Note: the PDK is modified. The flow below ran on IHP SG13G2 with a modified .lib file, in which the cells' delays, pin capacitances and power were randomly rescaled. The results are therefore not those of the original IHP SG13G2. The other PDK files (.lef, .gds, wire RC) are unchanged.

### src/rtl/flot_pkg.sv
// Shared constants, FSM encoding and exponent helpers for the iterative float units.
package flot_pkg;

   localparam int unsigned FLOT_WIDTH     = 32;
   localparam int unsigned FLOT_WIDTH_EXP = 8;
   localparam int unsigned FLOT_WIDTH_MAT = 23;

   typedef enum logic [1:0] {
      StIdle,
      StDiv,
      StNorm,
      StDone
   } state_e;

   function automatic int unsigned exp_bias(input int unsigned w);
      return (32'd1 << (w - 1)) - 32'd1;
   endfunction

   function automatic int unsigned exp_max(input int unsigned w);
      return (32'd1 << w) - 32'd1;
   endfunction

endpackage

### src/rtl/mant_div_seq.sv
// Restoring shift-subtract mantissa divider: one quotient bit per cycle, WIDTH_mat+2 bits total.
module mant_div_seq
   import flot_pkg::*;
#(
   parameter int unsigned WIDTH_mat = FLOT_WIDTH_MAT
) (
   input  logic               CLK,
   input  logic               nRST,
   input  logic               start_i,
   input  logic [WIDTH_mat:0] dividend_i,
   input  logic [WIDTH_mat:0] divisor_i,
   output logic               done_o,
   output logic [WIDTH_mat+1:0] quotient_o
);

   localparam int unsigned NUM_ITER = WIDTH_mat + 2;
   localparam int unsigned CW       = $clog2(NUM_ITER + 1);
   localparam logic [CW-1:0] LAST   = CW'(NUM_ITER - 1);

   logic [WIDTH_mat+1:0] rem_q, rem_d;
   logic [WIDTH_mat+1:0] q_q, q_d;
   logic [WIDTH_mat:0]   dvs_q, dvs_d;
   logic [CW-1:0]        cnt_q, cnt_d;
   logic                 busy_q, busy_d;
   logic [WIDTH_mat:0]   diff;

   always_comb begin
      rem_d  = rem_q;
      q_d    = q_q;
      dvs_d  = dvs_q;
      cnt_d  = cnt_q;
      busy_d = busy_q;
      // rem < 2*dvs holds throughout, so rem-dvs fits in WIDTH_mat+1 bits
      diff   = rem_q[WIDTH_mat:0] - dvs_q;
      if (start_i) begin
         rem_d  = {1'b0, dividend_i};
         dvs_d  = divisor_i;
         q_d    = '0;
         cnt_d  = '0;
         busy_d = 1'b1;
      end else if (busy_q) begin
         if (rem_q >= {1'b0, dvs_q}) begin
            q_d   = {q_q[WIDTH_mat:0], 1'b1};
            rem_d = {diff, 1'b0};
         end else begin
            q_d   = {q_q[WIDTH_mat:0], 1'b0};
            rem_d = {rem_q[WIDTH_mat:0], 1'b0};
         end
         cnt_d = cnt_q + 1'b1;
         if (cnt_q == LAST) busy_d = 1'b0;
      end
   end

   always_ff @(posedge CLK) begin
      if (!nRST) begin
         rem_q  <= '0;
         q_q    <= '0;
         dvs_q  <= '0;
         cnt_q  <= '0;
         busy_q <= 1'b0;
      end else begin
         rem_q  <= rem_d;
         q_q    <= q_d;
         dvs_q  <= dvs_d;
         cnt_q  <= cnt_d;
         busy_q <= busy_d;
      end
   end

   assign done_o     = busy_q && (cnt_q == LAST);
   assign quotient_o = q_q;

endmodule

### src/rtl/flot_div_iter.sv
// Iterative float divider: FSM, sign/exponent path, special cases and valid/ready handshake.
module flot_div_iter
   import flot_pkg::*;
#(
   parameter int unsigned WIDTH     = FLOT_WIDTH,
   parameter int unsigned WIDTH_exp = FLOT_WIDTH_EXP,
   parameter int unsigned WIDTH_mat = FLOT_WIDTH_MAT
) (
   input  logic             CLK,
   input  logic             nRST,
   input  logic             in_valid,
   output logic             in_ready,
   input  logic [WIDTH-1:0] OP_A,
   input  logic [WIDTH-1:0] OP_B,
   input  logic             exce_in,
   output logic             out_valid,
   input  logic             out_ready,
   output logic [WIDTH-1:0] result,
   output logic             exce_out
);

   localparam int unsigned EW             = WIDTH_exp + 2;
   localparam logic [EW-1:0] BIAS_E       = EW'(exp_bias(WIDTH_exp));
   localparam logic [EW-1:0] EMAX_E       = EW'(exp_max(WIDTH_exp));
   localparam logic [WIDTH_exp-1:0] EXP_1 = '1;

   state_e               state_q, state_d;
   logic                 sign_q, sign_d;
   logic [WIDTH_exp-1:0] ea_q, ea_d, eb_q, eb_d;
   logic                 xin_q, xin_d;
   logic [WIDTH-1:0]     res_q, res_d;
   logic                 exce_q, exce_d;

   logic                 start;
   logic                 div_done;
   logic [WIDTH_mat+1:0] quot;
   logic [EW-1:0]        e_norm;
   logic [WIDTH_mat-1:0] mat_norm;

   assign in_ready  = (state_q == StIdle);
   assign out_valid = (state_q == StDone);
   assign result    = res_q;
   assign exce_out  = exce_q;
   assign start     = in_valid && in_ready;

   mant_div_seq #(
      .WIDTH_mat (WIDTH_mat)
   ) u_mant_div (
      .CLK        (CLK),
      .nRST       (nRST),
      .start_i    (start),
      .dividend_i ({1'b1, OP_A[WIDTH_mat-1:0]}),
      .divisor_i  ({1'b1, OP_B[WIDTH_mat-1:0]}),
      .done_o     (div_done),
      .quotient_o (quot)
   );

   // Quotient lies in (0.5, 2); a clear MSB means one left shift and exponent-1.
   always_comb begin
      e_norm   = {2'b00, ea_q} - {2'b00, eb_q} + BIAS_E - EW'(!quot[WIDTH_mat+1]);
      mat_norm = quot[WIDTH_mat+1] ? quot[WIDTH_mat:1] : quot[WIDTH_mat-1:0];
   end

   always_comb begin
      state_d = state_q;
      sign_d  = sign_q;
      ea_d    = ea_q;
      eb_d    = eb_q;
      xin_d   = xin_q;
      res_d   = res_q;
      exce_d  = exce_q;
      unique case (state_q)
         StIdle: begin
            if (start) begin
               sign_d  = OP_A[WIDTH-1] ^ OP_B[WIDTH-1];
               ea_d    = OP_A[WIDTH-2 -: WIDTH_exp];
               eb_d    = OP_B[WIDTH-2 -: WIDTH_exp];
               xin_d   = exce_in;
               state_d = StDiv;
            end
         end
         StDiv: begin
            if (div_done) state_d = StNorm;
         end
         StNorm: begin
            exce_d = xin_q | (ea_q == EXP_1) | (eb_q == EXP_1);
            if (eb_q == '0) begin
               res_d  = {sign_q, EXP_1, {WIDTH_mat{1'b0}}};
               exce_d = 1'b1;
            end else if (ea_q == '0) begin
               res_d = {sign_q, {WIDTH_exp{1'b0}}, {WIDTH_mat{1'b0}}};
            end else if (!e_norm[EW-1] && (e_norm >= EMAX_E)) begin
               res_d  = {sign_q, EXP_1, {WIDTH_mat{1'b0}}};
               exce_d = 1'b1;
            end else if (e_norm[EW-1] || (e_norm == '0)) begin
               res_d  = {sign_q, {WIDTH_exp{1'b0}}, {WIDTH_mat{1'b0}}};
               exce_d = 1'b1;
            end else begin
               res_d = {sign_q, e_norm[WIDTH_exp-1:0], mat_norm};
            end
            state_d = StDone;
         end
         StDone: begin
            if (out_ready) state_d = StIdle;
         end
         default: state_d = StIdle;
      endcase
   end

   always_ff @(posedge CLK) begin
      if (!nRST) begin
         state_q <= StIdle;
         sign_q  <= 1'b0;
         ea_q    <= '0;
         eb_q    <= '0;
         xin_q   <= 1'b0;
         res_q   <= '0;
         exce_q  <= 1'b0;
      end else begin
         state_q <= state_d;
         sign_q  <= sign_d;
         ea_q    <= ea_d;
         eb_q    <= eb_d;
         xin_q   <= xin_d;
         res_q   <= res_d;
         exce_q  <= exce_d;
      end
   end

endmodule

### config.mk
export PLATFORM = ihp-sg13g2
export DESIGN_NAME = flot_div_iter
export DESIGN_NICKNAME = d
export VERILOG_FILES = /design/src/rtl/flot_pkg.sv /design/src/rtl/mant_div_seq.sv /design/src/rtl/flot_div_iter.sv
export SDC_FILE = /design/constraint.sdc
export NUM_CORES = 1
export LEC_CHECK = 0
export BUFFER_PORTS_ARGS = -buffer_cell sg13g2_buf_4
export CORE_ASPECT_RATIO = 0.7
export CORE_MARGIN = 24
export CORE_UTILIZATION = 45
export DETAILED_ROUTE_END_ITERATION = 16
export LIB_FILES = /design/modified/sg13g2_stdcell_typ_1p20V_25C.lib
export PLACE_DENSITY_LB_ADDON = 0.15
export SLEW_MARGIN = 30
export SYNTH_ARGS = -nofsm -noshare
export SYNTH_HDL_FRONTEND = slang
export SYNTH_SLANG_ARGS = --single-unit
### constraint.sdc
create_clock -name CLK -period 6.9 [get_ports CLK]
set_input_delay 0 -clock CLK [delete_from_list [all_inputs] [get_ports CLK]]
set_output_delay 0 -clock CLK [all_outputs]
set_load 0.02 [all_outputs]
### ihp-sg13g2_excerpts/config.mk
# From ihp-sg13g2/config.mk (excerpt)
# The design's config.mk overrides what is set with ?=.
export DONT_USE_CELLS += \
sg13g2_lgcp_1 \
sg13g2_sighold \
sg13g2_slgcp_1 \
sg13g2_dfrbp_2
export IO_PLACER_V ?= Metal2
export IO_PLACER_H ?= Metal3
export MIN_ROUTING_LAYER    ?= Metal2
export MAX_ROUTING_LAYER    ?= Metal5
### ihp-sg13g2_excerpts/tech.lef
# From ihp-sg13g2/lef/sg13g2_tech.lef (excerpt)
LAYER Metal1
  TYPE ROUTING ;
  DIRECTION HORIZONTAL ;
  PITCH 0.42 ;
  WIDTH 0.16 ;
END Metal1
LAYER Metal2
  TYPE ROUTING ;
  DIRECTION VERTICAL ;
  PITCH 0.48 ;
  WIDTH 0.20 ;
END Metal2
LAYER Metal3
  TYPE ROUTING ;
  DIRECTION HORIZONTAL ;
  PITCH 0.42 ;
  WIDTH 0.20 ;
END Metal3
LAYER Metal4
  TYPE ROUTING ;
  DIRECTION VERTICAL ;
  PITCH 0.48 ;
  WIDTH 0.20 ;
END Metal4
LAYER Metal5
  TYPE ROUTING ;
  DIRECTION HORIZONTAL ;
  PITCH 0.42 ;
  WIDTH 0.20 ;
END Metal5
# From ihp-sg13g2/lef/sg13g2_stdcell.lef (excerpt)
SITE CoreSite
  CLASS CORE ;
  SIZE 0.48 BY 3.78 ;
END CoreSite
### ihp-sg13g2_excerpts/setRC.tcl
# From ihp-sg13g2/setRC.tcl (excerpt)
# Resistance in kohm and capacitance in pF, per um of wire. Final timing uses extracted values instead.
set_layer_rc -layer Metal2 -resistance 2.53519E-03 -capacitance 1.69121E-04
set_layer_rc -layer Metal3 -resistance 1.54329E-03 -capacitance 1.82832E-04
set_layer_rc -layer Metal4 -resistance 6.31424E-04 -capacitance 1.66454E-04
set_layer_rc -layer Metal5 -resistance 6.84051E-04 -capacitance 8.57431E-05
set_wire_rc -signal -resistance 2.07259E-03 -capacitance 1.73072E-04
set_wire_rc -clock -resistance 2.48603E-03 -capacitance 1.44812E-04
### ihp-sg13g2_excerpts/modified/cells.lib
/* modified .lib (not the original values) */
/* Excerpt of the modified library that the flow read. It holds, for a selection of cell families,
   the type with the most instances after synthesis of run 1. Some cells of the worst setup path
   after layout of run 1 are included. Delay tables are given for some arcs of that path, cut to the
   rows and columns near its slews and loads. Where several tables fit an arc's edges, the slowest
   sets its delay; tables that set no delay on this path are left out. Further tables are examples,
   with their first few index points only. Everything else is left out. */
/* /design/modified/sg13g2_stdcell_typ_1p20V_25C.lib (modified) */
library (sg13g2_stdcell_typ_1p20V_25C) {
  delay_model : table_lookup;
  capacitive_load_unit (1,pf);
  leakage_power_unit : "1pW";
  time_unit : "1ns";
  voltage_unit : "1V";
  input_threshold_pct_fall : 50;
  input_threshold_pct_rise : 50;
  nom_voltage : 1.2;
  output_threshold_pct_fall : 50;
  output_threshold_pct_rise : 50;
  slew_lower_threshold_pct_fall : 20;
  slew_lower_threshold_pct_rise : 20;
  slew_upper_threshold_pct_fall : 80;
  slew_upper_threshold_pct_rise : 80;
  power_lut_template (POWER_7x7ds1) {
    variable_1 : input_transition_time;
    variable_2 : total_output_net_capacitance;
  }
  lu_table_template (TIMING_DELAY_7x7ds1) {
    variable_1 : input_net_transition;
    variable_2 : total_output_net_capacitance;
  }
  power_lut_template (passive_POWER_7x1ds1) {
    variable_1 : input_transition_time;
  }
  cell (sg13g2_a21oi_1) {
    area : 9.072;
    cell_leakage_power : 156.833;
    pin (Y) {
      direction : "output";
      function : "!((A1*A2)+B1)";
      internal_power () {
        related_pin : "B1";
        rise_power (POWER_7x7ds1) {
          index_1 ("0.0186, 0.0966");
          index_2 ("0.001, 0.0234");
          values ( \
            "0.00227092, 0.00272402", \
            "0.00221073, 0.00247201" \
          );
        }
      }
    }
    pin (A1) {
      direction : "input";
      capacitance : 0.00235086;
      rise_capacitance : 0.00232902;
      fall_capacitance : 0.0023727;
    }
    pin (A2) {
      direction : "input";
      capacitance : 0.0023786;
      rise_capacitance : 0.00241474;
      fall_capacitance : 0.00234246;
    }
    pin (B1) {
      direction : "input";
      capacitance : 0.00224507;
      rise_capacitance : 0.00230006;
      fall_capacitance : 0.00219008;
    }
  }
  cell (sg13g2_a221oi_1) {
    area : 14.5152;
    pin (Y) {
      direction : "output";
      function : "!((A1*A2)+(B1*B2)+C1)";
      timing () {
        related_pin : "A2";
        timing_sense : negative_unate;
        timing_type : combinational;
        when : "(A1 * B1 * !B2 * !C1)";
        cell_rise (TIMING_DELAY_7x7ds1) {
          index_1 ("0.0186, 0.0966");
          index_2 ("0.0234, 0.039");
          values ( \
            "0.33101, 0.473729", \
            "0.363795, 0.50673" \
          );
        }
      }
    }
    pin (A1) {
      direction : "input";
      capacitance : 0.00231391;
      rise_capacitance : 0.00229417;
      fall_capacitance : 0.00233364;
    }
    pin (A2) {
      direction : "input";
      capacitance : 0.00234193;
      rise_capacitance : 0.00237959;
      fall_capacitance : 0.00230427;
    }
    pin (B1) {
      direction : "input";
      capacitance : 0.00228113;
      rise_capacitance : 0.00227464;
      fall_capacitance : 0.00228762;
    }
    pin (B2) {
      direction : "input";
      capacitance : 0.00235606;
      rise_capacitance : 0.00240649;
      fall_capacitance : 0.00230563;
    }
    pin (C1) {
      direction : "input";
      capacitance : 0.0022276;
      rise_capacitance : 0.00228803;
      fall_capacitance : 0.00216718;
    }
  }
  cell (sg13g2_and2_1) {
    area : 9.072;
    cell_leakage_power : 126.601;
    pin (X) {
      direction : "output";
      function : "(A*B)";
      timing () {
        related_pin : "A";
        timing_sense : positive_unate;
        timing_type : combinational;
        cell_rise (TIMING_DELAY_7x7ds1) {
          index_1 ("0.3294, 0.6408");
          index_2 ("0.001, 0.0234, 0.039");
          values ( \
            "0.144982, 0.216278, 0.258578", \
            "0.183597, 0.261937, 0.304134" \
          );
        }
      }
    }
    pin (A) {
      direction : "input";
      capacitance : 0.00185607;
      rise_capacitance : 0.00185739;
      fall_capacitance : 0.00185474;
    }
    pin (B) {
      direction : "input";
      capacitance : 0.00185137;
      rise_capacitance : 0.00189033;
      fall_capacitance : 0.0018124;
    }
  }
  cell (sg13g2_buf_1) {
    area : 7.2576;
    cell_leakage_power : 99.2853;
    pin (X) {
      direction : "output";
      function : "A";
      timing () {
        related_pin : "A";
        timing_sense : positive_unate;
        timing_type : combinational;
        cell_fall (TIMING_DELAY_7x7ds1) {
          index_1 ("0.0966, 0.174, 0.3294");
          index_2 ("0.001, 0.0234, 0.039");
          values ( \
            "0.124803, 0.207519, 0.258544", \
            "0.153915, 0.238657, 0.289842", \
            "0.193779, 0.2841, 0.335146" \
          );
        }
      }
    }
    pin (A) {
      direction : "input";
      capacitance : 0.00221812;
      rise_capacitance : 0.00224688;
      fall_capacitance : 0.00218937;
    }
  }
  cell (sg13g2_dfrbpq_1) {
    area : 48.9888;
    cell_leakage_power : 490.095;
    pin (Q) {
      direction : "output";
      function : "IQ";
      timing () {
        related_pin : "CLK";
        timing_sense : non_unate;
        timing_type : rising_edge;
        cell_fall (TIMING_DELAY_7x7ds1) {
          index_1 ("0.0186, 0.0966");
          index_2 ("0.0234, 0.039");
          values ( \
            "0.299039, 0.348535", \
            "0.353, 0.402692" \
          );
        }
      }
    }
    pin (CLK) {
      direction : "input";
      capacitance : 0.0025758;
      rise_capacitance : 0.0027615;
      fall_capacitance : 0.00235916;
      internal_power () {
        rise_power (passive_POWER_7x1ds1) {
          index_1 ("0.0186, 0.0966");
          values ( \
            "0.0163493, 0.0157775" \
          );
        }
      }
    }
    pin (D) {
      direction : "input";
      capacitance : 0.00132025;
      rise_capacitance : 0.00131086;
      fall_capacitance : 0.00132964;
    }
    pin (RESET_B) {
      direction : "input";
      capacitance : 0.00473059;
      rise_capacitance : 0.00473983;
      fall_capacitance : 0.00472289;
    }
    ff (IQ,IQN) {
      clear : "RESET_B'";
      clocked_on : "CLK";
      next_state : "D";
    }
  }
  cell (sg13g2_inv_1) {
    area : 5.4432;
    cell_leakage_power : 73.7137;
    pin (Y) {
      direction : "output";
      function : "!(A)";
      timing () {
        related_pin : "A";
        timing_sense : negative_unate;
        timing_type : combinational;
        cell_rise (TIMING_DELAY_7x7ds1) {
          index_1 ("0.0186, 0.0966, 0.174");
          index_2 ("0.001, 0.0234");
          values ( \
            "0.0308471, 0.127345", \
            "0.0597501, 0.191068", \
            "0.074189, 0.241545" \
          );
        }
      }
    }
    pin (A) {
      direction : "input";
      capacitance : 0.00283878;
      rise_capacitance : 0.00289001;
      fall_capacitance : 0.00278755;
    }
  }
  cell (sg13g2_mux2_1) {
    area : 18.144;
    cell_leakage_power : 182.291;
    pin (X) {
      direction : "output";
      function : "(!S*A0)+(S*A1)";
      timing () {
        related_pin : "A0";
        timing_sense : positive_unate;
        timing_type : combinational;
        cell_rise (TIMING_DELAY_7x7ds1) {
          index_1 ("0.0186, 0.0966, 0.174");
          index_2 ("0.001, 0.0234");
          values ( \
            "0.0909821, 0.172309", \
            "0.13188, 0.213591", \
            "0.159711, 0.24245" \
          );
        }
      }
    }
    pin (A0) {
      direction : "input";
      capacitance : 0.00219663;
      rise_capacitance : 0.00223018;
      fall_capacitance : 0.00216308;
    }
    pin (A1) {
      direction : "input";
      capacitance : 0.00227884;
      rise_capacitance : 0.00231225;
      fall_capacitance : 0.00224543;
    }
    pin (S) {
      direction : "input";
      capacitance : 0.00398974;
      rise_capacitance : 0.00402631;
      fall_capacitance : 0.00395318;
    }
  }
  cell (sg13g2_nand2_1) {
    area : 7.2576;
    cell_leakage_power : 118.619;
    pin (Y) {
      direction : "output";
      function : "!(A*B)";
      internal_power () {
        related_pin : "B";
        rise_power (POWER_7x7ds1) {
          index_1 ("0.0186, 0.0966");
          index_2 ("0.001, 0.0234, 0.039");
          values ( \
            "0.00164961, 0.00177438, 0.00175351", \
            "0.0015206, 0.00165926, 0.00166365" \
          );
        }
      }
    }
    pin (A) {
      direction : "input";
      capacitance : 0.00219331;
      rise_capacitance : 0.00222501;
      fall_capacitance : 0.00216161;
    }
    pin (B) {
      direction : "input";
      capacitance : 0.00226337;
      rise_capacitance : 0.00235298;
      fall_capacitance : 0.00217375;
    }
  }
  cell (sg13g2_nand4_1) {
    area : 10.8864;
    pin (Y) {
      direction : "output";
      function : "!(A*B*C*D)";
      timing () {
        related_pin : "D";
        timing_sense : negative_unate;
        timing_type : combinational;
        cell_fall (TIMING_DELAY_7x7ds1) {
          index_1 ("0.0186, 0.0966");
          index_2 ("0.001, 0.0234");
          values ( \
            "0.0879337, 0.276543", \
            "0.115322, 0.307384" \
          );
        }
      }
    }
    pin (A) {
      direction : "input";
      capacitance : 0.00218198;
      rise_capacitance : 0.00220588;
      fall_capacitance : 0.00215808;
    }
    pin (B) {
      direction : "input";
      capacitance : 0.00228786;
      rise_capacitance : 0.0023613;
      fall_capacitance : 0.0022144;
    }
    pin (C) {
      direction : "input";
      capacitance : 0.00230209;
      rise_capacitance : 0.0023852;
      fall_capacitance : 0.00221899;
    }
    pin (D) {
      direction : "input";
      capacitance : 0.0022795;
      rise_capacitance : 0.00237217;
      fall_capacitance : 0.00218684;
    }
  }
  cell (sg13g2_nor2_1) {
    area : 7.2576;
    cell_leakage_power : 117.751;
    pin (Y) {
      direction : "output";
      function : "!(A+B)";
    }
    pin (A) {
      direction : "input";
      capacitance : 0.00261498;
      rise_capacitance : 0.00259047;
      fall_capacitance : 0.00263949;
    }
    pin (B) {
      direction : "input";
      capacitance : 0.00251039;
      rise_capacitance : 0.00257378;
      fall_capacitance : 0.00244699;
    }
  }
  cell (sg13g2_nor4_2) {
    area : 21.7728;
    pin (Y) {
      direction : "output";
      function : "!(A+B+C+D)";
      timing () {
        related_pin : "B";
        timing_sense : negative_unate;
        timing_type : combinational;
        cell_rise (TIMING_DELAY_7x7ds1) {
          index_1 ("0.0966, 0.174");
          index_2 ("0.001, 0.0468");
          values ( \
            "0.204247, 0.632257", \
            "0.22984, 0.66517" \
          );
        }
      }
    }
    pin (A) {
      direction : "input";
      capacitance : 0.00495264;
      rise_capacitance : 0.00489542;
      fall_capacitance : 0.00500984;
    }
    pin (B) {
      direction : "input";
      capacitance : 0.00491676;
      rise_capacitance : 0.00490184;
      fall_capacitance : 0.00493167;
    }
    pin (C) {
      direction : "input";
      capacitance : 0.00487797;
      rise_capacitance : 0.00490213;
      fall_capacitance : 0.00485381;
    }
    pin (D) {
      direction : "input";
      capacitance : 0.00475921;
      rise_capacitance : 0.00491806;
      fall_capacitance : 0.00460036;
    }
  }
  cell (sg13g2_o21ai_1) {
    area : 9.072;
    cell_leakage_power : 116.509;
    pin (Y) {
      direction : "output";
      function : "!((A1+A2)*B1)";
      timing () {
        related_pin : "A2";
        timing_sense : negative_unate;
        timing_type : combinational;
        cell_rise (TIMING_DELAY_7x7ds1) {
          index_1 ("0.0186, 0.0966");
          index_2 ("0.001, 0.0234");
          values ( \
            "0.0818773, 0.30291", \
            "0.123056, 0.352789" \
          );
        }
      }
    }
    pin (A1) {
      direction : "input";
      capacitance : 0.00286582;
      rise_capacitance : 0.00294455;
      fall_capacitance : 0.00278708;
    }
    pin (A2) {
      direction : "input";
      capacitance : 0.00283951;
      rise_capacitance : 0.00299841;
      fall_capacitance : 0.00268061;
    }
    pin (B1) {
      direction : "input";
      capacitance : 0.00272819;
      rise_capacitance : 0.00280468;
      fall_capacitance : 0.00265169;
    }
  }
  cell (sg13g2_or3_1) {
    area : 12.7008;
    cell_leakage_power : 131.677;
    pin (X) {
      direction : "output";
      function : "(A+B+C)";
      timing () {
        related_pin : "A";
        timing_sense : positive_unate;
        timing_type : combinational;
        cell_rise (TIMING_DELAY_7x7ds1) {
          index_1 ("0.0186, 0.0966, 0.174");
          index_2 ("0.001, 0.0234, 0.039");
          values ( \
            "0.0877967, 0.179788, 0.239234", \
            "0.143401, 0.235929, 0.29532", \
            "0.181205, 0.275218, 0.334557" \
          );
        }
      }
    }
    pin (A) {
      direction : "input";
      capacitance : 0.00272394;
      rise_capacitance : 0.00273505;
      fall_capacitance : 0.00271284;
    }
    pin (B) {
      direction : "input";
      capacitance : 0.00265401;
      rise_capacitance : 0.0026926;
      fall_capacitance : 0.00261542;
    }
    pin (C) {
      direction : "input";
      capacitance : 0.00252323;
      rise_capacitance : 0.00262436;
      fall_capacitance : 0.00242212;
    }
  }
  cell (sg13g2_tiehi) {
    area : 7.2576;
    cell_leakage_power : 49.9368;
    pin (L_HI) {
      direction : "output";
      function : "1";
    }
  }
  cell (sg13g2_xnor2_1) {
    area : 14.5152;
    cell_leakage_power : 225.93;
    pin (Y) {
      direction : "output";
      function : "!(A^B)";
      timing () {
        related_pin : "A";
        timing_sense : non_unate;
        timing_type : combinational;
        cell_rise (TIMING_DELAY_7x7ds1) {
          index_1 ("0.0186, 0.0966, 0.174");
          index_2 ("0.001, 0.0234");
          values ( \
            "0.0511323, 0.17523", \
            "0.0770215, 0.205468", \
            "0.0931044, 0.231585" \
          );
        }
      }
    }
    pin (A) {
      direction : "input";
      capacitance : 0.004385;
      rise_capacitance : 0.00441088;
      fall_capacitance : 0.00435911;
    }
    pin (B) {
      direction : "input";
      capacitance : 0.00396888;
      rise_capacitance : 0.0039855;
      fall_capacitance : 0.00395227;
    }
  }
}
(results with the modified .lib)
; ---- Word-level counts from Yosys, hierarchy flattened
; Index checks and enable logic that the tools add are counted.
[classes]
addsub = 5
n_lt_le_gt_ge = 2
reduce_logical = 14
mux = 20
n_eq_ne = 9
bitwise = 4
[op_table]
columns = operator, n
row1 = 2-to-1 mux 31 bit, 4
row2 = 2-to-1 mux 24 bit, 2
row3 = >= comparator 25 x 24 -> 1 bit, 1
row4 = 2-to-1 mux 25 bit, 1
row5 = subtractor 24 bit, 1
row6 = 2-to-1 mux 23 bit, 1
row7 = equality test 8 bit (second input constant), 2
row8 = logical NOT 8 bit, 2
row9 = adder 9 x 8 -> 10 bit (second input constant), 1
row10 = >= comparator 10 x 8 -> 1 bit (second input constant), 1
row11 = logical NOT 10 bit, 1
row12 = subtractor 10 x 1 -> 10 bit, 1
row13 = subtractor 8 x 8 -> 9 bit, 1
row14 = 2-to-1 mux 1 bit, 8
row15 = case mux 2 bit (4 select lines), 1
row16 = 2-to-1 mux 2 bit, 3
row17 = adder 5 x 1 -> 5 bit (second input constant), 1
row18 = equality test 5 bit (second input constant), 1
row19 = equality test 2 bit (second input constant), 2
row20 = != test 2 x 1 -> 1 bit (second input constant), 2
row21 = logical AND 1 bit, 3
row22 = AND reduction 3 bit, 1
row23 = equality test 2 x 1 -> 1 bit (second input constant), 1
row24 = logical NOT 1 bit, 2
row25 = other kinds (9), 10
[word_totals]
regBits = 133
inputBits = 69
output_inout_bits = 35

; ---- Longest topological paths before layout
; Gate-level depths: netlist of run 1.
[logic_depth]
ltp_word = 9
ltp_mapped = 17

; ---- Modules after synthesis
; A second synthesis of run 1 with hierarchy kept.
[hier_totals]
cells_unflattened = 1065
hier_area_um2 = 15402.0
[by_module_without_submodules]
columns = mod, area_each_um2, cells_each, seq_area_each_um2, n_inst
row1 = mant_div_seq, 9470.9, 677, 3919.1, 1
row2 = flot_div_iter, 5931.2, 388, 2596.4, 1

; ---- Worst setup path after synthesis of run 1
; No wires, ideal clock.
[synth_path]
kind = register to register
startpoint = register eb_q[0]
endpoint = register res_q[10] (netlist: result[10])
period_less_slack_ns = 2.894
required_time_ns = 6.707
n_path_buf = 5
arrival_ns = 2.700
stages_incl_launch_ff = 18
path_slack_ns = 4.006
cell_sequence = dfrbpq_1 -> buf_8 -> nor2b_2 -> a221oi_1 -> nor3_2 -> o21ai_1 -> a21o_2 -> buf_8 -> nor2_1 -> a221oi_1 -> buf_2 -> nor4_1 -> nor4_2 -> and2_1 -> nand4_1 -> buf_4 -> buf_8 -> o21ai_1
[synth_via]
elab_chain_len = 9
word_cells_on_any_way = 13
classes_between = add/sub: 3 / order compare: 1 / mux: 4 / reduce/logical: 5
[synth_lines]
columns = item, line_no
row1 = from (decl), flot_div_iter.sv:29  ; logic [WIDTH_exp-1:0] ea_q, ea_d, eb_q, eb_d;
row2 = from (signal assigned), flot_div_iter.sv:115  ; eb_q <= '0;
row3 = from (signal assigned), flot_div_iter.sv:123  ; eb_q <= eb_d;
row4 = "parallel branches: the longest is 8 deep, another holds adder 9 x 8 -> 10 bit", --
row5 = 2-to-1 mux 31 bit (*), flot_div_iter.sv:87  ; if (eb_q == '0) begin
row6 = to (signal assigned), flot_div_iter.sv:125  ; res_q <= res_d;
row7 = to (decl), flot_div_iter.sv:31  ; logic [WIDTH-1:0] res_q, res_d;
; Every way passes the cells marked *.
; A chain may end at the register's enable or synchronous reset.

; ---- Final worst setup path of run 1
[layout_path]
startpoint = register eb_q[0]
endpoint = register res_q[18] (netlist: result[18])
; The elaborated chain is that of the path after synthesis.

; ---- Cells and area after synthesis of run 1, for the excerpt's cell types
[synth_cells_by_type]
columns = cell, n, total_area_um2
row1 = a21oi_1, 156, 1415.2
row2 = nand2_1, 149, 1081.4
row3 = dfrbpq_1, 133, 6515.5
row4 = nor2_1, 87, 631.4
row5 = o21ai_1, 84, 762.0
row6 = buf_1, 82, 595.1
row7 = and2_1, 39, 353.8
row8 = xnor2_1, 32, 464.5
row9 = inv_1, 32, 174.2
row10 = a221oi_1, 27, 391.9
row11 = nand4_1, 20, 217.7
row12 = or3_1, 10, 127.0
row13 = nor4_2, 3, 65.3
row14 = mux2_1, 3, 54.4
row15 = tiehi, 1, 7.3
row16 = types not in the excerpt (20), 283, 3060.4
row17 = total, 1141, 15917.2

; ---- Cell delays on the worst setup path of the routed design of run 1
; With extracted wires. A load is pins plus wire; the timer also models wire resistance, so a delay can differ from the table's value at that load.
[layout_launch]
kind = register to register
launch_clock_arrival_ns = 0.5830
[layout_arcs]
columns = cell, arc, edges, wire_delay_in_ns, in_slew_ns, load_cap_pF, arc_delay_ns
row1 = dfrbpq_1, CLK to Q, rise to fall, 0.0000, 0.0370, 0.0237, 0.3126
row2 = nor2b_2, B_N to Y, fall to fall, 0.0001, 0.1122, 0.0188, 0.2099
row3 = a221oi_1, B2 to Y, fall to rise, 0.0002, 0.0910, 0.0154, 0.2740
row4 = nor3_2, C to Y, rise to fall, 0.0003, 0.2608, 0.0065, 0.1188
row5 = o21ai_1, A2 to Y, fall to rise, 0.0000, 0.0890, 0.0041, 0.1502
row6 = a21o_2, A2 to X, rise to rise, 0.0000, 0.1180, 0.0271, 0.1826
row7 = nor2_1, B to Y, rise to fall, 0.0004, 0.0735, 0.0027, 0.0653
row8 = a221oi_1, A2 to Y, fall to rise, 0.0000, 0.0704, 0.0268, 0.3840
row9 = nor4_1, B to Y, rise to fall, 0.0003, 0.4019, 0.0072, 0.2358
row10 = nor4_2, B to Y, fall to rise, 0.0001, 0.1629, 0.0287, 0.4886
row11 = and2_1, A to X, rise to rise, 0.0004, 0.4552, 0.0062, 0.1778
row12 = nand4_1, D to Y, rise to fall, 0.0000, 0.0494, 0.0132, 0.2024
row13 = buf_1, A to X, fall to fall, 0.0002, 0.2142, 0.0341, 0.2850
row14 = buf_1, A to X, fall to fall, 0.0008, 0.1641, 0.0283, 0.2504
row15 = buf_1, A to X, fall to fall, 0.0004, 0.1380, 0.0313, 0.2498
row16 = o21ai_1, A1 to Y, fall to rise, 0.0006, 0.1509, 0.0044, 0.1869
[layout_path_end]
arrival_ns = 4.3608
required_time_ns = 7.2702
path_slack_ns = 2.9094

(results with the modified .lib)
==> results of run 1 <==
## worst max-delay path: cells and delay by family (launching register included)
kind	cells	cell delay [ps]
compound gates	5	1170
flops	1	310
simple gates	7	1510
buf+inv	3	780
## registers in the layout (all words and copies together), names as in the netlist
name,flops
result,32
u_mant_div.cnt_q,5
ea_q,8
u_mant_div.quotient_o,25
eb_q,8
u_mant_div.dvs_q,24
sign_q,1
state_q,2
u_mant_div.busy_q,1
u_mant_div.rem_q,25
exce_out,1
xin_q,1
## power groups by stage
stage | logic, mW | registers [mW] | clock network [mW]
after floorplan | 0.257 | 1.62 | 0
after global placement | 0.335 | 1.64 | 0
after detailed placement | 0.340 | 1.64 | 0
after CTS | 0.369 | 1.62 | 0.995
after global routing | 0.418 | 1.62 | 1.04
final | 0.376 | 1.62 | 0.987
## per-stage QoR
stage                     power (mW)  area [sq um]
after floorplan                 1.88         16900
after global placement          1.97         18200
after detailed placement        1.98         18200
after CTS                       2.98         20900
after global routing            3.08         20900
final                           2.98         20900
## cell families (layout without fill, tap and decap cells)
family / count (synthesis) / after routing
buf+inv: 130 / 347
flops: 133 / 133
compound gates: 314 / 314
xor+xnor: 60 / 60
simple gates: 500 / 500
other cells: 1 / 133
mux: 3 / 3
## metal layers
layer,global-route usage,wire length [um],share of wire,up-vias
Metal1,-,-,-,4602
Metal2,0.188,17300,0.49,3756
Metal3,0.153,17300,0.49,161
Metal4,0,681,0.019,4
Metal5,0,32,0.00091,-
## final timing paths
| kind | endpoint | start | slack [ps] |
|---|---|---|---|
| max | result[18] | eb_q[0] | 2910 |
| min reg2reg | result[19] | result[19] | 390 |
| max reg2reg | result[18] | eb_q[0] | 2910 |
| min | ea_q[2] | OP_A[25] | 200 |
## layout make-up
| cell class | instances | share of cell area |
|---|---|---|
| multi-input cells | 877 | 0.402 |
| inverters | 32 | 0.00832 |
| clock inverters | 5 | 0.00130 |
| clock buffers | 49 | 0.0719 |
| repair buffers | 261 | 0.159 |
| tie cells | 133 | 0.0461 |
| flip-flops and latches | 133 | 0.311 |
## cell usage in the layout (no fill, tap or decap), types with 2 or more instances in the layout
cell type / count
nand4_1: 20
tiehi: 133
nand2_1: 149
buf_8: 33
a21o_1: 31
inv_1: 37
nor2b_1: 58
or4_1: 3
xnor2_1: 32
xor2_1: 28
a22oi_1: 13
a21oi_2: 2
buf_1: 82
a221oi_1: 27
and4_1: 5
nor2_1: 87
buf_4: 103
o21ai_1: 84
and2_1: 39
mux2_1: 3
nor4_1: 20
and3_1: 3
buf_16: 16
nor3_1: 30
a21oi_1: 156
nand3b_1: 5
dlygate4sd3_1: 76
nor4_2: 3
or2_1: 4
nand2b_1: 25
nand3_1: 37
or3_1: 10
dfrbpq_1: 133
## timing repair
action,CTS,global route
hold buffers,76,0
endpoints found under the setup margin,0,0
setup buffers,0,0
endpoints found under the hold margin,70,0
## synth_stat cells, types with 3 or more instances
cell type	count
a21o_1	31
a21oi_1	156
a221oi_1	27
a22oi_1	13
and2_1	39
and3_1	3
and4_1	5
buf_1	82
buf_2	10
buf_8	4
dfrbpq_1	133
inv_1	32
mux2_1	3
nand2_1	149
nand2b_1	25
nand3_1	37
nand3b_1	5
nand4_1	20
nor2_1	87
nor2b_1	58
nor3_1	30
nor4_1	20
nor4_2	3
o21ai_1	84
or2_1	4
or3_1	10
or4_1	3
xnor2_1	32
xor2_1	28
==> summary.txt, run 1 <==
Place
  • Port Buf Inserts: about 100
  • Post-placement setup slack: ~3000 ps
  • Placer Congestion: between 0.5 and 0.6
  • DP Cell Count: between 1000 and 1500
  • HPWL reported at the end of detailed placement: around 27000 um

Final layout
  • Ant diodes: 0
  • Fill cells: ~1800
  • Share of cells above drive strength 1: 0.107
  • Multi-input gate area: between 0.008 and 0.009 sq mm
  • Fin util: 0.616
  • Non-Filler Instances: 1490
  • Area delta synth->final: 31.5%
  • Total Nets Final: between 1500 and 2000
  • FF/Latch Area: 0.00652 sq mm

Floorplan
  • Die W: about 270 um
  • Core Rows: 40
  • Die Ht: between 200 and 250 um
  • Placeable Area: 0.0340 sq mm
  • Starting density of the core: 0.469
  • IO Pins: approximately 100
  • TAP cells: 0
  • DIE AREA: 0.0560 sq mm

Synth
  • Post-synthesis mux area share: 0.00342
  • Top-area cell type share of the netlist area: 0.409
  • Largest family of logic cells by synthesized area: simple AND/OR/NAND/NOR gates
  • Post-Syn Area per Cell: ~14 sq um
  • Synth Instances: approximately 1100
  • Mapped Area: roughly 0.016 sq mm
  • Synth top area cells: dfrbpq_1 (41%), a21oi_1 (8.9%), nand2_1 (6.8%)
  • Compound-gate portion of the synthesized area: 0.198
  • Yosys top cell by area: dfrbpq_1
  • Number of synthesized register bits: roughly 130
  • Sequential area share after synthesis: 0.409
  • XOR/XNOR Fraction of Synth Area: 0.0547
  • Simple-gate share of the synthesized area: 0.273
  • Synth warnings: 1
  • Primary FF master, synth: dfrbpq_1
  • Netlist cell types: 35

Global route
  • GRT Total Usage: 0.0843
  • Largest net degree at the start of global routing: 17
  • GRT overflow: 0
  • Vias in the first global route: approximately 9000
  • First-pass GRT wire length: around 56000 um
  • Antenna violations before repair: 0

Routing
  • Post-DR wirelength/cell: approximately 24 um
  • DRT Pass-1 Iters: 5
  • Drt total wl: between 30000 and 40000 um
  • DRC viols: 0
  • Via count: between 8000 and 9000
  • Post-route ant nets: 0
  • Initial DRC count: 479
  • Routed vias/inst: 5.72

CTS
  • Worst-path clk slew: about 40 ps
  • Clock insertion delay at the later pin of the skew report: approximately 580 ps
  • Clock Tree Buf Depth: 3
  • Total CTS buffers: slightly below 50
  • Root buffer cell: buf_8
  • CTS H-tree lvls: 5
  • CTS sink cnt: between 100 and 150
  • TritonCTS clock tree: built
  • Post-CTS sizing: 0

Power and ir drop
  • Maximum vdd drop: between 3000 and 4000 uV
  • Clock share of power: 0.331
  • Cell area power density: 142 mW/mm^2
  • Combinational share of power: 0.126
  • Flop pwr share: 0.543
  • Switching Fraction: 0.173
  • P_leak: between 800 and 900 nW
  • Int Power: about 2.5 mW
  • Net switching power: a little over 0.5 mW

Timing
  • Slew of the pin with the lowest slew margin: around 660 ps
  • Final hold violation count: 0
  • Final slew viol count: 0
  • RSZ-0062 raised after global routing: false
  • Setup Viol. Count Final: 0
  • Crit share post-route: 0.578
  • Hold Slack: 195 ps
  • Skew final: a little over 10 ps
  • Minimum clock period: approximately 4000 ps
  • Max-fanout violation count: 1
  • Slew margin rel.: 0.738
  • FMAX: around 250 MHz
  • Fin Setup TNS: 0 ps
  • Setup ws final: slightly below 3000 ps

Setup path
  • Startpoint types: register
  • R2R cell count: 15
  • Peak fanout along the critical path: 8
  • Crit Path Category: register to register
  • Req. time, crit path: 7270 ps
  • Critical-path cell list: nor2b_2, a221oi_1, nor3_2, o21ai_1, a21o_2, nor2_1, a221oi_1, nor4_1, nor4_2, and2_1, nand4_1, buf_1, buf_1, buf_1, o21ai_1
  • Most used cell, CP: buf_1
  • Critical-path top delay cell: nor4_2
  • Delay of the slowest critical-path stage: slightly below 500 ps
  • Critical path capture point type: register
  • Critical path data arrival time: approximately 4400 ps

Worst hold path
  • Hold depth: 4
  • HP Class: input pin to register

Status
  • Status: complete, but fails checks
  • Failing checks: max-fanout violations

Run
  • Total of max-cap violations: 0
Power figures use the tool's default switching activity.
==> run 2, diff against run 1 <==
Clock period 6.9 ns to 3.85 ns, I/O delays scaled along.
(results with the modified .lib)
==> run 2 against run 1 <==
  * The flow still finishes with violations (max-fanout violations)
  * Global-route usage barely moved
  * Fmax rose by 15%
  * Routed wire length rose by 0.86%
  * Clock power rose by 78%
  * Sequential share of layout area rose by 0.078 points
  * Critical path depth fell by 2
  * Via count fell by 0.54%
  * Combinational power rose by 81%
  * Cell area fell by 0.25%
  * Clock skew rose by 1.6 ps
  * First-iteration DRC count fell by 16%
  * Core utilization fell by 0.15 points
  * Largest power group unchanged
==> summary.txt, run 2 (synthesized netlist as in run 1, its figures left out) <==
Timing
  • Final hold violation count: 0 (unchanged)
  • Slew of the pin with the lowest slew margin: 672 ps (+15.8 ps)
  • Skew final: 11.9 ps (+1.63 ps)
  • Setup ws final: 371 ps (-2540 ps)
  • Setup Viol. Count Final: 0 (unchanged)
  • Minimum clock period: 3480 ps (-511 ps)
  • Slew margin rel.: 0.732 (-0.00630)
  • RSZ-0062 raised after global routing: false
  • Fin Setup TNS: 0 ps (unchanged)
  • Crit share post-route: 0.904 (+0.325)
  • Hold Slack: 208 ps (+12.6 ps)
  • FMAX: 287 MHz (+15%)
  • Max-fanout violation count: 1 (unchanged)
  • Final slew viol count: 0 (unchanged)

CTS
  • Clock Tree Buf Depth: 3 (unchanged)
  • TritonCTS clock tree: built
  • Root buffer cell: buf_8
  • Worst-path clk slew: 40 ps (about the same)
  • Clock insertion delay at the later pin of the skew report: 570 ps (about the same)
  • Total CTS buffers: 49 (unchanged)
  • CTS H-tree lvls: 5 (unchanged)
  • Post-CTS setup repair buffer count: 0 (unchanged)
  • CTS sink cnt: 133 (unchanged)

Routing
  • Routed vias/inst: 5.69 (-0.47%)
  • Post-DR wirelength/cell: 23.9 um (+0.93%)
  • DRT Pass-1 Iters: 4 (-1)
  • Post-route ant nets: 0 (unchanged)
  • Via count: 8477 (-0.54%)
  • DRC viols: 0 (unchanged)
  • Drt total wl: 35600 um (+0.86%)
  • Initial DRC count: 400 (-16%)

Setup path
  • CP top delay family: simple AND/OR/NAND/NOR gates
  • Critical-path cell list: nor2b_1, nor4_1, nand4_1, or2_1, a21o_1, nand3_1, nand4_1, a21oi_2, buf_1, nand4_1, and4_1, nor3_1, a21o_1
  • CP Depth: 13 (-2)
  • Critical path capture point type: register
  • Req. time, crit path: 4260 ps (-3010 ps)
  • Delay of the slowest critical-path stage: 610 ps (+120 ps)
  • Buf/Inv on CP: 1 (-2)
  • Peak fanout along the critical path: 8 (unchanged)
  • R2R cell count: 13 (-2)
  • Most used cell, CP: nand4_1
  • Critical-path top delay cell: nor4_1
  • R2r setup slk: 370 ps (-2540 ps)
  • Critical path data arrival time: 3890 ps (-470 ps)
  • Startpoint types: register
  • Crit Path Category: register to register

Final layout
  • Max FFs per register: 32 (unchanged)
  • Most frequent cells in the layout: a21oi_1 (156), nand2_1 (149), dfrbpq_1 (133), tiehi (133), buf_4 (103)
  • Commonest non-fill, non-tap cell in the layout: a21oi_1
  • Area delta synth->final: 31.2%
  • Share of cells above drive strength 1: 0.107 (about the same)
  • Ant diodes: 0 (unchanged)
  • Fill cells: 1810 (+2.0%)
  • Total Nets Final: 1555 (-0.064%)

Global route
  • GRT busiest layer: Metal2
  • Metal4 GRT Util: 0 (unchanged)
  • Largest net degree at the start of global routing: 17 (unchanged)
  • Metal2 Usage GRT: 0.185 (-0.00300)
  • Antenna violations before repair: 0 (unchanged)
  • First-pass GRT wire length: 56100 um (+0.55%)
  • Vias in the first global route: 8810 (+0.34%)
  • GRT overflow: 0 (unchanged)
  • Metal3 Resource Use GR: 0.154 (+0.00141)
  • GRT Total Usage: 0.0840 (-0.000274)

Power and ir drop
  • Flop pwr share: 0.544 (about the same)
  • P_leak: 872 nW (-0.40%)
  • Switching Fraction: 0.173 (about the same)
  • Net switching power: 0.921 mW (+79%)
  • Maximum vdd drop: 3900 uV (+30%)
  • Tot Pwr: 5.34 mW (+79%)
  • Clock share of power: 0.329 (-0.002)
  • Cell area power density: 256 mW/mm^2 (+79%)
  • Combinational share of power: 0.127 (about the same)
  • Int Power: 4.42 mW (+79%)

Floorplan
  • IO Pins: 104 (unchanged)
  • DIE AREA: 0.0560 sq mm (unchanged)
  • Die Ht: 205 um (unchanged)
  • Die W: 273 um (unchanged)
  • Core Rows: 40 (unchanged)
  • Placeable Area: 0.0340 sq mm (unchanged)
  • Starting density of the core: 0.469 (unchanged)
  • TAP cells: 0 (unchanged)

Status
  • Status: complete, but fails checks
  • Failing checks: max-fanout violations

Worst hold path
  • Hold depth: 4 (unchanged)
  • HP Class: input pin to register

Run
  • Total of max-cap violations: 0 (unchanged)

Place
  • Port Buf Inserts: 103 (unchanged)
  • Placer Congestion: 0.519 (+1.4%)
  • Post-placement setup slack: 457 ps (-2540 ps)
  • HPWL reported at the end of detailed placement: 27600 um (+0.84%)
## run 2: cell types whose count changed in the layout (fill, tap and decap cells not counted), sizes merged
| cell | previous run | this run |
|---|---|---|
| buf | 234 | 238 |
| dlygate4sd3 | 76 | 71 |
## run 2: power groups by stage
stage	sequential [mW]	combinational, mW	clock (mW)
final	2.90	0.679	1.76
after global routing	2.91	0.751	1.85
after CTS	2.90	0.663	1.78
after detailed placement	2.93	0.614	0
after global placement	2.93	0.607	0
after floorplan	2.91	0.461	0
## run 2: timing repair
item,4_1_cts,5_1_grt
hold buffers,71,0
hold endpoints to repair,68,0
setup endpoints to repair,0,0
gates resized for setup,0,0
## run 2: cell type report
| class | count | area [sq um] | share of cell area |
|---|---|---|---|
| Sequential cell | 133 | 6520 | 0.312 |
| Clock inverter | 5 | 27.2 | 0.00130 |
| Multi-Input combinational cell | 877 | 8410 | 0.403 |
| Inverter | 32 | 174 | 0.00834 |
| Clock buffer | 49 | 1500 | 0.0720 |
| Timing Repair Buffer | 260 | 3280 | 0.157 |
| Tie cell | 133 | 965 | 0.0462 |
## run 2: worst register-to-register path, stage by stage (launching register included)
cell and delay [ps]:
dfrbpq_1 320, nor2b_1 180, nor4_1 610, nand4_1 280, or2_1 220, a21o_1 180
nand3_1 70, nand4_1 370, a21oi_2 210, buf_1 270, nand4_1 210, and4_1 140
nor3_1 160, a21o_1 110
## run 2: final timing paths
kind / startpoint / to
hold / removal: OP_B[8] / u_mant_div.dvs_q[8]
setup / recovery: u_mant_div.dvs_q[7] / u_mant_div.rem_q[14]
setup reg to reg: u_mant_div.dvs_q[7] / u_mant_div.rem_q[14]
hold reg to reg: result[19] / result[19]
## run 2: stage by stage
stage | instances | util | cell area [sq um]
after detailed placement | 1364 | 0.535 | 18200
after floorplan | 1273 | - | 16900
after CTS | 1489 | 0.615 | 20900
after global placement | 1364 | 0.535 | 18200
final | 1489 | 0.615 | 20900
after global routing | 1489 | 0.615 | 20900
## run 2: routing by layer
metal | up-vias | wire length (um)
Metal5 | - | 79
Metal4 | 6 | 628
Metal3 | 132 | 17400
Metal2 | 3745 | 17500
Metal1 | 4594 | -
==> run 3, diff against run 2 <==
Settings changed: BUFFER_PORTS_ARGS -buffer_cell sg13g2_buf_4 to unset, DONT_BUFFER_PORTS set to 1.
(results with the modified .lib)
==> run 3 against run 2 <==
  * The flow still finishes with violations (max-fanout violations)
  * Clock power about the same
  * Die area unchanged
  * Critical endpoint is now u_mant_div.rem_q[6]
  * First-iteration DRC count down 7.2%
  * Worst setup slack worse by 160 ps
  * Final cell count down 5.0%
  * Register-to-register slack worse by 160 ps
  * Power down 0.12%
  * Cell area down 5.4%
  * Clock-buffer cell count unchanged
  * Critical path type unchanged
  * Highest routed layer is now Metal4
==> summary.txt, run 3 (synthesized netlist as in run 1, its figures left out) <==
Status
  • Status: complete, but fails checks
  • Failing checks: max-fanout violations

Final layout
  • Most frequent cells in the layout: a21oi_1 (156), nand2_1 (149), dfrbpq_1 (133), tiehi (133), buf_1 (99)
  • Max FFs per register: 32 (unchanged)
  • Share of cells above drive strength 1: 0.0453 (-0.0622)
  • Area delta synth->final: 24.0%
  • Total Nets Final: 1480 (-4.8%)
  • Final Cell Area: 0.0197 sq mm (-5.4%)
  • Commonest non-fill, non-tap cell in the layout: a21oi_1
  • Non-Filler Instances: 1414 (-5.0%)
  • Ant diodes: 0 (unchanged)
  • Fin util: 0.581 (-0.0334)

Setup path
  • Critical path capture point type: register
  • Critical path data arrival time: 4040 ps (+150 ps)
  • Req. time, crit path: 4250 ps (about the same)
  • Crit Path Category: register to register
  • Startpoint types: register
  • Peak fanout along the critical path: 8 (unchanged)

Routing
  • Initial DRC count: 371 (-7.2%)
  • Post-route ant nets: 0 (unchanged)
  • Drt total wl: 35900 um (+0.72%)
  • DRC viols: 0 (unchanged)
  • Post-DR wirelength/cell: 25.4 um (+6.1%)
  • Via count: 8302 (-2.1%)
  • Routed vias/inst: 5.87 (+3.1%)
  • DRT Pass-1 Iters: 5 (+1)

CTS
  • CTS sink cnt: 133 (unchanged)
  • Total CTS buffers: 49 (unchanged)
  • Clock insertion delay at the later pin of the skew report: 570 ps (about the same)
  • Clock Tree Buf Depth: 3 (unchanged)
  • TritonCTS clock tree: built
  • CTS H-tree lvls: 5 (unchanged)
  • Worst-path clk slew: 40 ps (about the same)
  • Root buffer cell: buf_8

Global route
  • GRT Total Usage: 0.0844 (+0.000325)
  • First-pass GRT wire length: 55700 um (-0.69%)
  • Largest net degree at the start of global routing: 17 (unchanged)
  • Vias in the first global route: 8432 (-4.3%)
  • GRT overflow: 0 (unchanged)
  • Antenna violations before repair: 0 (unchanged)

Floorplan
  • Die Ht: 205 um (unchanged)
  • IO Pins: 104 (unchanged)
  • Die W: 273 um (unchanged)
  • Starting density of the core: 0.469 (unchanged)
  • TAP cells: 0 (unchanged)
  • DIE AREA: 0.0560 sq mm (unchanged)
  • Core Rows: 40 (unchanged)
  • Placeable Area: 0.0340 sq mm (unchanged)

Worst hold path
  • HP Class: input pin to register

Power and ir drop
  • Cell area power density: 270 mW/mm^2 (+5.6%)
  • Net switching power: 0.928 mW (+0.76%)
  • Int Power: 4.40 mW (-0.31%)
  • Combinational share of power: 0.126 (about the same)
  • Tot Pwr: 5.33 mW (-0.12%)
  • Switching Fraction: 0.174 (+0.00153)
  • Maximum vdd drop: 4290 uV (+9.8%)
  • Clock share of power: 0.330 (about the same)
  • P_leak: 917 nW (+5.1%)
  • Flop pwr share: 0.544 (about the same)

Run
  • Total of max-cap violations: 0 (unchanged)

Place
  • DP Cell Count: 1263 (-7.4%)
  • Port Buf Inserts: 0 (-100%)
  • HPWL reported at the end of detailed placement: 27600 um (+0.15%)
  • Placer Congestion: 0.511 (-1.7%)
  • Placed Area: 0.0167 sq mm (-8.1%)
  • Post-placement setup slack: 320 ps (-137 ps)

Timing
  • FMAX: 275 MHz (-4.4%)
  • Slew margin rel.: 0.742 (+0.0101)
  • Max-fanout violation count: 1 (unchanged)
  • Fin Setup TNS: 0 ps (unchanged)
  • Setup Viol. Count Final: 0 (unchanged)
  • Setup ws final: 209 ps (-161 ps)
  • Final hold violation count: 0 (unchanged)
  • Hold Slack: 87.8 ps (-120 ps)
  • Final slew viol count: 0 (unchanged)
  • Minimum clock period: 3640 ps (+161 ps)
  • Slew of the pin with the lowest slew margin: 647 ps (-25.3 ps)
  • Skew final: 9.51 ps (-2.41 ps)
  • Crit share post-route: 0.946 (+0.0419)
-- run 3: what timing repair did --
item                                    CTS  global route
setup buffers                             0            13
endpoints found under the setup margin    0             6
endpoints found under the hold margin    88             0
resized for setup                         0             5
hold buffers                             83             0
-- run 3: critical path, stage by stage (launching register included) --
cell and delay (ps):
dfrbpq_1 350, xor2_1 130, nor4_1 350, a221oi_1 230, nor4_2 250, nor4_2 210, buf_1 160, nand3_1 60
nand4_1 250, buf_1 230, a21o_1 190, o21ai_1 180, xnor2_1 130, a21oi_1 80, a21o_1 120, dlygate4sd3_1 550
-- run 3: worst paths after layout --
check / cells past startpoint / slack, ps / end / from
setup / recovery: 15 / 210 / u_mant_div.rem_q[6] / u_mant_div.rem_q[11]
setup reg to reg: 15 / 210 / u_mant_div.rem_q[6] / u_mant_div.rem_q[11]
hold / removal: 3 / 90 / u_mant_div.dvs_q[9] / OP_B[9]
hold reg to reg: 2 / 390 / eb_q[5] / eb_q[5]
-- run 3: layout make-up --
type | count | area [sq um]
Clock buffer | 49 | 1500
Clock inverter | 5 | 27.2
Fill cell | 1842 | 14200
Inverter | 32 | 174
Multi-Input combinational cell | 877 | 8450
Sequential cell | 133 | 6520
Tie cell | 133 | 965
Timing Repair Buffer | 185 | 2110
-- run 3: power by group through the flow --
| stage | sequential, mW | clock (mW) | combinational, mW |
|---|---|---|---|
| final | 2.90 | 1.76 | 0.669 |
| after global placement | 2.93 | 0 | 0.569 |
| after CTS | 2.90 | 1.78 | 0.638 |
| after detailed placement | 2.93 | 0 | 0.576 |
| after floorplan | 2.91 | 0 | 0.461 |
| after global routing | 2.91 | 1.85 | 0.740 |
-- run 3: metal layers --
layer | routed length, um | up-vias | global-route usage
Metal5 | 0 | - | 0
Metal2 | 17400 | 3690 | 0.186
Metal4 | 734 | 0 | 0
Metal3 | 17700 | 159 | 0.154
Metal1 | - | 4453 | -
